$ cat src/rtl/spio_gen.sv
// -----------------------------------------------------------------------------
// spio_gen - special-purpose I/O peripheral on a Wishbone slave port.
//
// The peripheral drives the LEDs and the keypad columns through masked writes.
// It synchronises and debounces the keypad rows (active low) and the
// push-buttons (active high). A debounced button press or key press is latched
// into a write-one-to-clear pending bit. Enabled pending bits drive level
// interrupts.
//
// Register map (i_wb_addr):
//   0 IO  write: [7:0]   LED values,    [15:8]  LED write mask
//                [23:16] column values, [31:24] column write mask
//         read:  [7:0] LEDs, [15:8] debounced buttons,
//                [23:16] debounced rows, [31:24] columns
//   1 INT write: [7:0] btn_pend W1C, [15:8] row_pend W1C,
//                [23:16] btn_en load, [31:24] row_en load
//         read:  [7:0] btn_pend, [15:8] row_pend,
//                [23:16] btn_en, [31:24] row_en
//
// Ports:
//   i_clk, i_reset_n          clock, asynchronous active-low reset
//   i_wb_cyc/stb/we/addr/data Wishbone request; there is no stall
//   o_wb_ack, o_wb_data       single-cycle ack one cycle after the request,
//                             with registered read data
//   o_kp_col, i_kp_row        keypad column drive and row sense
//   i_btn                     push-buttons (asynchronous)
//   o_led                     LED drive
//   o_kp_int, o_btn_int       registered level interrupts
// -----------------------------------------------------------------------------
module spio_gen #(
    parameter int NLEDS = 4,
    parameter int NBTNS = 2,
    parameter int NCOLS = 4,
    parameter int NROWS = 4,
    parameter int DBNC  = 1000
) (
    input  logic             i_clk,
    input  logic             i_reset_n,
    input  logic             i_wb_cyc,
    input  logic             i_wb_stb,
    input  logic             i_wb_we,
    input  logic             i_wb_addr,
    input  logic [31:0]      i_wb_data,
    output logic             o_wb_ack,
    output logic [31:0]      o_wb_data,
    output logic [NCOLS-1:0] o_kp_col,
    input  logic [NROWS-1:0] i_kp_row,
    input  logic [NBTNS-1:0] i_btn,
    output logic [NLEDS-1:0] o_led,
    output logic             o_kp_int,
    output logic             o_btn_int
);

    // Buttons and rows share one input path. Buttons occupy the low bits and
    // rows the high bits. Each line resets to its idle level.
    localparam int NIN = NBTNS + NROWS;
    localparam logic [NIN-1:0] IN_IDLE = {{NROWS{1'b1}}, {NBTNS{1'b0}}};
    localparam int CW = (DBNC > 1) ? $clog2(DBNC) : 1;
    localparam logic [CW-1:0] CNT_LAST = CW'(DBNC - 1);

    logic [NIN-1:0] raw;
    logic [NIN-1:0] meta_reg;
    logic [NIN-1:0] sync_reg;
    logic [NIN-1:0] deb_reg;
    logic [NIN-1:0] deb_next;

    assign raw = {i_kp_row, i_btn};

    // Per-line 2-flop synchroniser followed by a hold-time debouncer.
    for (genvar gi = 0; gi < NIN; gi++) begin : g_in
        logic [CW-1:0] cnt_reg;
        logic          take;

        // The debounced value accepts the new level after the mismatch has
        // been seen for DBNC consecutive cycles.
        assign take         = (sync_reg[gi] != deb_reg[gi]) && (cnt_reg == CNT_LAST);
        assign deb_next[gi] = take ? sync_reg[gi] : deb_reg[gi];

        always_ff @(posedge i_clk or negedge i_reset_n) begin
            if (!i_reset_n) begin
                meta_reg[gi] <= IN_IDLE[gi];
                sync_reg[gi] <= IN_IDLE[gi];
                deb_reg[gi]  <= IN_IDLE[gi];
                cnt_reg      <= '0;
            end else begin
                meta_reg[gi] <= raw[gi];
                sync_reg[gi] <= meta_reg[gi];
                deb_reg[gi]  <= deb_next[gi];
                if ((sync_reg[gi] == deb_reg[gi]) || take) begin
                    cnt_reg <= '0;
                end else begin
                    cnt_reg <= cnt_reg + CW'(1);
                end
            end
        end
    end

    // The edges are taken from deb_next, so a pending bit is set on the same
    // clock edge on which the debounced value changes.
    logic [NBTNS-1:0] btn_rise;
    logic [NROWS-1:0] row_fall;
    assign btn_rise = deb_next[NBTNS-1:0] & ~deb_reg[NBTNS-1:0];
    assign row_fall = ~deb_next[NIN-1:NBTNS] & deb_reg[NIN-1:NBTNS];

    logic [NLEDS-1:0] led_reg;
    logic [NCOLS-1:0] col_reg;
    logic [NBTNS-1:0] btn_pend_reg;
    logic [NROWS-1:0] row_pend_reg;
    logic [NBTNS-1:0] btn_en_reg;
    logic [NROWS-1:0] row_en_reg;
    logic             ack_reg;
    logic [31:0]      rdata_reg;
    logic             kp_int_reg;
    logic             btn_int_reg;

    logic        req;
    logic        wr_io;
    logic        wr_int;
    logic [31:0] io_word;
    logic [31:0] int_word;

    assign req    = i_wb_cyc & i_wb_stb;
    assign wr_io  = req & i_wb_we & ~i_wb_addr;
    assign wr_int = req & i_wb_we &  i_wb_addr;

    assign io_word  = {8'(col_reg), 8'(deb_reg[NIN-1:NBTNS]),
                       8'(deb_reg[NBTNS-1:0]), 8'(led_reg)};
    assign int_word = {8'(row_en_reg), 8'(btn_en_reg),
                       8'(row_pend_reg), 8'(btn_pend_reg)};

    logic [NLEDS-1:0] led_mask;
    logic [NCOLS-1:0] col_mask;
    logic [NBTNS-1:0] btn_clr;
    logic [NROWS-1:0] row_clr;

    assign led_mask = i_wb_data[8 +: NLEDS];
    assign col_mask = i_wb_data[24 +: NCOLS];
    assign btn_clr  = wr_int ? i_wb_data[0 +: NBTNS] : '0;
    assign row_clr  = wr_int ? i_wb_data[8 +: NROWS] : '0;

    always_ff @(posedge i_clk or negedge i_reset_n) begin
        if (!i_reset_n) begin
            led_reg      <= '0;
            col_reg      <= '0;
            btn_pend_reg <= '0;
            row_pend_reg <= '0;
            btn_en_reg   <= '0;
            row_en_reg   <= '0;
            ack_reg      <= 1'b0;
            rdata_reg    <= '0;
            kp_int_reg   <= 1'b0;
            btn_int_reg  <= 1'b0;
        end else begin
            ack_reg <= req;
            if (req && !i_wb_we) begin
                rdata_reg <= i_wb_addr ? int_word : io_word;
            end
            if (wr_io) begin
                led_reg <= (led_reg & ~led_mask) | (i_wb_data[0 +: NLEDS] & led_mask);
                col_reg <= (col_reg & ~col_mask) | (i_wb_data[16 +: NCOLS] & col_mask);
            end
            if (wr_int) begin
                btn_en_reg <= i_wb_data[16 +: NBTNS];
                row_en_reg <= i_wb_data[24 +: NROWS];
            end
            // The edge is OR-ed in after the clear, so a new event beats a
            // W1C in the same cycle.
            btn_pend_reg <= (btn_pend_reg & ~btn_clr) | btn_rise;
            row_pend_reg <= (row_pend_reg & ~row_clr) | row_fall;
            btn_int_reg  <= |(btn_pend_reg & btn_en_reg);
            kp_int_reg   <= |(row_pend_reg & row_en_reg);
        end
    end

    // Write-data bits beyond the configured widths are intentionally ignored.
    logic unused_wdata;
    assign unused_wdata = &{1'b0, i_wb_data};

    assign o_wb_ack  = ack_reg;
    assign o_wb_data = rdata_reg;
    assign o_led     = led_reg;
    assign o_kp_col  = col_reg;
    assign o_btn_int = btn_int_reg;
    assign o_kp_int  = kp_int_reg;

endmodule

$ cat config.mk
export PLATFORM = ihp-sg13g2
export DESIGN_NAME = spio_gen
export DESIGN_NICKNAME = d
export VERILOG_FILES = /design/src/rtl/spio_gen.sv
export SDC_FILE = /design/constraint.sdc
export NUM_CORES = 1
export LEC_CHECK = 0
export BUFFER_PORTS_ARGS = -buffer_cell sg13g2_buf_1
export CAP_MARGIN = 40
export CORE_ASPECT_RATIO = 1.25
export CORE_MARGIN = 20
export CORE_UTILIZATION = 45
export CTS_CLUSTER_DIAMETER = 40
export DETAILED_ROUTE_END_ITERATION = 8
export PLACE_DENSITY_LB_ADDON = 0.15
export SYNTH_ARGS = -nofsm -noshare
export SYNTH_HDL_FRONTEND = slang
export SYNTH_SLANG_ARGS = --single-unit
$ cat constraint.sdc
create_clock -name i_clk -period 1.2 [get_ports i_clk]
set_input_delay 0.06 -clock i_clk [delete_from_list [all_inputs] [get_ports i_clk]]
set_output_delay 0.06 -clock i_clk [all_outputs]
set_load 0.005 [all_outputs]
==> out/metrics.yaml, run 1 <==
status: "complete, but fails checks"
violations: "max-fanout violations"
synth_area_per_cell_um2: 18.71
top_layer_used: "Metal4"
dpl_worst_slack_ns: 0.1570
grt_max_degree: 17
syn_inst: 522
pin_count: 87
yosys_warnings: 1
synth_commonest_cells: "dfrbpq_1, nor2_1, xnor2_1"
hold_viol_final: 0
power.static_leakage_nw: 615.4
cts_setup_buffers: 0
drtIter0Drc: 173
cts_tree: "built"
finalNonFillerCells: 696
drive_above_1_share: 0.1020
setup_viol: 0
synth.most_common_cell: "dfrbpq_1"
placedCellCount: 605
coreArea_um2: 20880
worstSetupPathType: "reg2reg"
final_core_util: 0.5966
drt-metal2-wl_um: 8768
wl_metal4_um: 266
wl_per_cell_um: 23.65
power_density_nw_per_um2: 958.1
synth_comb_area_leader: "simple AND/OR/NAND/NOR gates"
synthMuxAreaShare: 0.04476
tap_cells: 0
final_area_um2: 12460
die_y_um: 204.7
ys_ff_latch: 117
vias_per_cell: 5.777
port_buffers: 54
dp_hpwl_um: 11890
largest_reg_flops: 60
grt_pass1_vias: 4248
synth-main-ff-cell: "dfrbpq_1"
grt_setup_unrepaired: "no"
wirelength_um: 16460
max_freq_mhz: 941.5
fill_cells: 1071
routed-wl-metal3_um: 7426
fin_setup_tns_ns: 0
diodes: 0
areaGrowthSynthToFinish_pct: 27.53
maxCapViolations: 0
clockBufferDepth: 3
startpoint_type: "register"
cts_sinks: 117
yosysUniqueCellTypes: 31
nets: 731
dr.pass1.iters: 4
htreeDepth: 5
drv_fanout: 1
grt_antenna_before_repair: 0
report.final.slew_viol_count: 0
timing.final.crit_share: 0.8851
num_vias: 4021
insertion_delay_ns: 0.37
dpl_cell_area_um2: 10390
drt_drc_violations_left: 0
cp_data_arrival_time_ns: 1.29
grt.overflow.total: 0
clk_pin_slew_worst_paths_ns: 0.02
synth-xor-area-share: 0.07430
irDropWorstVdd_v: 0.01153
crit_fanout: 5
skew_ns: 0.01159
cts_buffers: 49
yosysTopAreaCellShare: 0.5867
cts_root_buf: "buf_8"
end_kind: "register"
dieArea_um2: 35170
synthesis.area_um2: 9769
num_rows: 42
grt_pass1_wl_um: 26730
synth-simple-area-share: 0.1906
min_period_ns: 1.062
cp.required_ns: 1.43
hold_class: "in2reg"
tightest_slew_ns: 0.3364
die_w_um: 171.8
grt_use_total: 0.06618
worst_slack_ns: 0.1378
synth_top_cells_by_area: "dfrbpq_1, xnor2_1, nor2_1"
start_util: 0.4678
synth_top_area_cell: "dfrbpq_1"
synth_compound_area_frac: 0.05441
relSlewSlack: 0.8658
ant_nets: 0
place_congestion: 0.5084
yosysSeqAreaShare: 0.5867
## timing repair
item,CTS,global route
hold endpoints to repair,28,0
resized for setup,0,0
hold buffers,31,0
## critical path, cell delays in order (launching register included)
cell	delay, ns
dfrbpq_1	0.22
nand4_1	0.29
buf_1	0.14
nor3_2	0.10
a21oi_1	0.10
nor3_1	0.08
## final cells by class
cell class | count | area [um^2] | share of cell area
clock buffers | 49 | 1504 | 0.1207
tie cells | 16 | 116.1 | 0.009321
flip-flops and latches | 117 | 5732 | 0.4601
clock inverters | 11 | 59.88 | 0.004806
repair buffers | 134 | 1343 | 0.1078
multi-input cells | 342 | 3556 | 0.2855
inverters | 27 | 147.0 | 0.01180
## cell families after synthesis
| group | Yosys count |
|---|---|
| multiplexers | 24 |
| XOR/XNOR | 50 |
| buffers and inverters | 62 |
| AND/OR/NAND/NOR | 210 |
| other | 1 |
| AO/OA/AOI/OAI | 58 |
| flip-flops | 117 |
## final timing paths
kind / from / endpoint / cells after the start / slack [ns]
setup / recovery: g_in[1].cnt_reg[0] / g_in[1].cnt_reg[8] / 5 / 0.14
hold / removal: i_wb_we / row_pend_reg[2] / 4 / 0.04
setup reg to reg: g_in[1].cnt_reg[0] / g_in[1].cnt_reg[8] / 5 / 0.14
hold reg to reg: meta_reg[1] / sync_reg[1] / 0 / 0.19
max in group asynchronous: i_reset_n / g_in[5].cnt_reg[2] / 3 / 0.73
min in group asynchronous: i_reset_n / g_in[3].cnt_reg[1] / 2 / 0.20
## per-layer routing
metal,vias up,GRT usage
Metal1,2149,-
Metal3,52,0.1080
Metal5,-,0
Metal4,0,0
Metal2,1820,0.1620
## cells in the final DEF, fill, tap and decap left out, drive strengths merged, types with 9 or more instances in the layout
| cell type | synthesis | routed |
|---|---|---|
| a21oi | 36 | 36 |
| buf | 35 | 152 |
| dfrbpq | 117 | 117 |
| dlygate4sd3 | 0 | 31 |
| inv | 27 | 38 |
| mux2 | 24 | 24 |
| nand2 | 32 | 32 |
| nand2b | 12 | 12 |
| nand3 | 10 | 10 |
| nand4 | 12 | 12 |
| nor2 | 74 | 74 |
| nor2b | 20 | 20 |
| nor3 | 16 | 16 |
| nor4 | 12 | 12 |
| o21ai | 19 | 19 |
| or2 | 9 | 9 |
| tielo | 1 | 16 |
| xnor2 | 39 | 39 |
| xor2 | 11 | 11 |
## through the flow
step / hold slack, ns / total power, W
2_1_floorplan: 0.09223 / 0.006101
3_3_place_gp: 0.1453 / 0.006392
3_5_place_dp: 0.1486 / 0.006401
4_1_cts: 0.02240 / 0.01201
5_1_grt: 0.06153 / 0.01230
6_report: 0.03981 / 0.01194
## power by group
group	internal (W)	switching, W
combinational	0.000360	0.000277
clock	0.00397	0.00150
sequential	0.00568	0.000153
(Power assumes the default switching activity.)
==> run 2, diff against run 1 <==
BUFFER_PORTS_ARGS = not set   (was -buffer_cell sg13g2_buf_1)
DONT_BUFFER_PORTS = 1   (was not set)
clock period = 1 ns   (was 1.2 ns; I/O delays follow)
==> out/metrics.yaml, run 2 (synthesis gave the netlist of run 1 again) <==
status: "complete, but fails checks"
violations: "negative hold slack, max-fanout violations, negative setup slack"
power_density_nw_per_um2: 1162
end_kind: "register"
hold_class: "in2async"
drtIter0Drc: 229
timing.hold.ws_ns: -0.1869
final_area_um2: 12200
seqCellArea_um2: 5732
cts_buffers: 49
wl_per_cell_um: 25.51
tap_cells: 0
die_y_um: 204.7
nets: 691
final_common_cell: "dfrbpq_1"
die_w_um: 171.8
r2r-start: "g_in[1].cnt_reg[6]"
skew_ns: 0.008422
grt_antenna_before_repair: 0
hold_viol_final: 117
grt_pass1_wl_um: 25980
report.final.slew_viol_count: 0
mostFrequentLayoutCells: "dfrbpq_1, nor2_1, buf_1"
vias_per_cell: 5.905
num_vias: 3874
grt_pass1_vias: 4059
grt_use_total: 0.06486
dpl_worst_slack_ns: 0.04430
diodes: 0
cts_root_buf: "buf_8"
max_freq_mhz: 996.8
grt_max_degree: 118
max_stage_delay_ns: 0.40
tightest_slew_ns: 0.2001
crit_fanout: 4
relSlewSlack: 0.9202
coreArea_um2: 20880
dieArea_um2: 35170
dpl_cell_area_um2: 9961
ant_nets: 0
cp.required_ns: 1.24
largest_reg_flops: 60
maxCapViolations: 0
power.static_leakage_nw: 630.0
fill_cells: 1075
crit_chain: "dlygate4sd3_1 > nor2_2 > buf_2 > dlygate4sd3_1 > mux2_1"
clockBufferDepth: 3
drv_fanout: 1
regToRegSetupSlack_ns: 0.05
startpoint_type: "primary input"
htreeDepth: 5
areaGrowthSynthToFinish_pct: 24.93
dp_hpwl_um: 10920
min_period_ns: 1.003
reg2reg_depth: 3
port_buffers: 0
crit_path_frequent_cell: "dlygate4sd3_1"
timing.final.crit_share: 1.003
clk_pin_slew_worst_paths_ns: 0.02
worst_slack_ns: -0.003214
grt.overflow.total: 0
insertion_delay_ns: 0.37
cts_sinks: 117
crit_slowest_cell: "dlygate4sd3_1"
cts_tree: "built"
cp_data_arrival_time_ns: 1.25
start_util: 0.4678
cts_hold_buffers: 36
drive_above_1_share: 0.1037
multi_input_area_um2: 3574
irDropWorstVdd_v: 0.01292
pin_count: 87
drt_drc_violations_left: 0
worstSetupPathType: "in2reg"
place_congestion: 0.5101
dr.pass1.iters: 4
wirelength_um: 16740
r2r_end: "deb_reg[1]"
setup_viol: 1
fin_setup_tns_ns: -0.003214
num_rows: 42
==> run 2: cell count changes in the layout (fill, tap and decap cells not counted), sizes merged <==
cell         change
buf             -45
dlygate4sd3      +5
==> run 2: repair_timing <==
action	in CTS	in global routing
endpoints found under the setup margin	0	21
endpoints found under the hold margin	160	78
setup buffers	0	5
gates resized for setup	0	4
==> run 2: worst max-delay path: cells and delay by family <==
family	cells	cell delay, ns
buffers and inverters	3	0.92
multiplexers	1	0.16
AND/OR/NAND/NOR	1	0.12
==> run 2: final cells by class <==
class	instances	share of cell area
Clock buffer	49	0.1233
Clock inverter	11	0.004906
Inverter	27	0.01204
Multi-Input combinational cell	342	0.2929
Sequential cell	117	0.4697
Tie cell	16	0.009515
Timing Repair Buffer	94	0.08772
==> run 2: report_power, final <==
| group | total, W | switching (W) | internal (W) |
|---|---|---|---|
| clock | 0.00661 | 0.00185 | 0.00476 |
| sequential | 0.00703 | 0.000220 | 0.00681 |
| combinational | 0.000537 | 0.000202 | 0.000335 |
==> run 2: stage by stage <==
| stage | std cells | total power, W | hold slack [ns] | util |
|---|---|---|---|---|
| 5_1_grt | 656 | 0.01461 | -0.1383 | 0.5845 |
| 2_1_floorplan | 537 | 0.007322 | 0.08223 | - |
| 3_3_place_gp | 551 | 0.007460 | 0.08244 | 0.4771 |
| 3_5_place_dp | 551 | 0.007473 | 0.08242 | 0.4771 |
| 6_report | 656 | 0.01418 | -0.1869 | 0.5845 |
| 4_1_cts | 647 | 0.01425 | -0.1151 | 0.5801 |
==> run 2: how the worst max path moves through the flow <==
stage	to	depth (start not counted)	slack [ns]	startpoint
3_3_place_gp	g_in[0].cnt_reg[7]	4	0.07	g_in[0].cnt_reg[7]
2_1_floorplan	deb_reg[1]	3	0.06	g_in[1].cnt_reg[0]
4_1_cts	o_wb_data[18]	5	0.02	i_wb_we
5_1_grt	g_in[1].cnt_reg[9]	5	-0.03	g_in[1].cnt_reg[6]
6_report	o_wb_data[18]	5	-0.003	i_wb_we
3_5_place_dp	g_in[3].cnt_reg[7]	4	0.04	g_in[3].cnt_reg[5]
==> run 2: layer usage <==
| metal | vias up | wire length, um | global-route usage |
|---|---|---|---|
| Metal5 | - | 1 | 0 |
| Metal4 | 2 | 154 | 0 |
| Metal3 | 55 | 7174 | 0.1020 |
| Metal2 | 1760 | 9405 | 0.1635 |
| Metal1 | 2057 | - | - |
==> run 3, diff against run 2 <==
CAP_MARGIN = 20   (was 40)
CORE_MARGIN = 22   (was 20)
==> out/metrics.yaml, run 3 (synthesis gave the netlist of run 1 again) <==
status: "complete, but fails checks"
violations: "negative hold slack, max-fanout violations, negative setup slack"
seqCellArea_um2: 5734
drv_fanout: 2
final_common_cell: "dfrbpq_1"
relSlewSlack: 0.8627
num_vias: 3809
insertion_delay_ns: 0.36
dr.pass1.iters: 4
cp_data_arrival_time_ns: 1.24
cts_buffers: 49
diodes: 0
wl_per_cell_um: 26.32
maxCapViolations: 0
end_kind: "register"
r2r_end: "g_in[5].cnt_reg[9]"
drt_drc_violations_left: 0
clockBufferDepth: 3
start_util: 0.4570
timing.hold.ws_ns: -0.1809
report.final.slew_viol_count: 0
wirelength_um: 17160
worst_slack_ns: -0.004122
largest_reg_flops: 60
pin_count: 87
hold_viol_final: 105
irDropWorstVdd_v: 0.009916
grt_setup_unrepaired: "yes"
areaGrowthSynthToFinish_pct: 24.15
grt_pass1_vias: 4001
setup_viol: 1
fin_setup_tns_ns: -0.004122
grt_pass1_wl_um: 26320
grt_use_total: 0.06374
cp.required_ns: 1.23
nets: 687
ant_nets: 0
final_core_util: 0.5673
multi_input_area_um2: 3600
grt_antenna_before_repair: 0
cts_root_buf: "buf_8"
grt.overflow.total: 0
htreeDepth: 5
die_w_um: 175.8
dieArea_um2: 36690
port_buffers: 0
drive_above_1_share: 0.1196
startpoint_type: "register"
cp-endpoint: "g_in[5].cnt_reg[9]"
hold_class: "in2async"
cts_tree: "built"
drt-metal2-wl_um: 9695
drtIter0Drc: 196
num_rows: 43
fill_cells: 1093
vias_per_cell: 5.842
dp_hpwl_um: 11090
tap_cells: 0
critPathLaunch: "g_in[5].cnt_reg[0]"
grt_max_degree: 118
regToRegSetupSlack_ns: -0.004
max_freq_mhz: 995.9
cts_sinks: 117
place_congestion: 0.5222
die_y_um: 208.7
skew_ns: 0.004959
r2r-start: "g_in[5].cnt_reg[0]"
min_period_ns: 1.004
clk_pin_slew_worst_paths_ns: 0.02
p_total_w: 0.01416
timing.final.crit_share: 1.004
power_density_nw_per_um2: 1167
tightest_slew_ns: 0.3443
reg2reg_depth: 5
mostFrequentLayoutCells: "dfrbpq_1, nor2_1, buf_1"
coreArea_um2: 21380
power.static_leakage_nw: 668.8
crit_fanout: 5
routed-wl-metal3_um: 7284
wl_metal4_um: 178
worstSetupPathType: "reg2reg"
run 3: cell type report:
| cell class | count | share of cell area |
|---|---|---|
| Tie cell | 16 | 0.009575 |
| Timing Repair Buffer | 90 | 0.07974 |
| Inverter | 27 | 0.01212 |
| Clock inverter | 11 | 0.004937 |
| Sequential cell | 117 | 0.4728 |
| Multi-Input combinational cell | 342 | 0.2968 |
| Clock buffer | 49 | 0.1240 |
run 3: what timing repair did:
item,CTS,global route
hold endpoints to repair,160,12
setup buffers,0,10
hold buffers,29,1
setup endpoints to repair,0,30
resized for setup,0,13
run 3: how the worst min path moves through the flow:
stage / startpoint / cells after the start / to / slack (ns)
after global placement: i_btn[1] / 0 / meta_reg[1] / 0.08
after CTS: i_reset_n / 0 / g_in[0].cnt_reg[6] / -0.13
after detailed placement: i_btn[1] / 0 / meta_reg[1] / 0.08
after global routing: i_reset_n / 0 / sync_reg[2] / -0.15
after floorplan: i_btn[0] / 0 / meta_reg[0] / 0.08
final: i_reset_n / 0 / meta_reg[0] / -0.18
run 3: worst max-delay path, cell delays in order, from the launching register on:
cell and delay, ns:
dfrbpq_1 0.22, nand3_1 0.16, buf_1 0.14, or2_1 0.14, o21ai_1 0.12, a21oi_1 0.09
run 3: metal layers:
layer | up-vias | global-route usage | share of wire
Metal3 | 43 | 0.09630 | 0.42
Metal2 | 1712 | 0.1676 | 0.57
Metal4 | 0 | 0 | 0.010
Metal1 | 2054 | - | -
Metal5 | - | 0 | 0
run 3: where the power goes:
part / total, W / internal (W) / switching (W)
clock network: 0.00661 / 0.00476 / 0.00185
logic: 0.000515 / 0.000307 / 0.000208
registers: 0.00703 / 0.00681 / 0.000219
run 3: stage by stage:
step	instances	worst slack, ns	cell area (um^2)
after detailed placement	548	0.02151	9899
after floorplan	537	0.05698	9878
after global routing	652	-0.05586	12130
after global placement	548	0.03572	9899
after CTS	637	0.002654	11940
final	652	-0.004122	12130
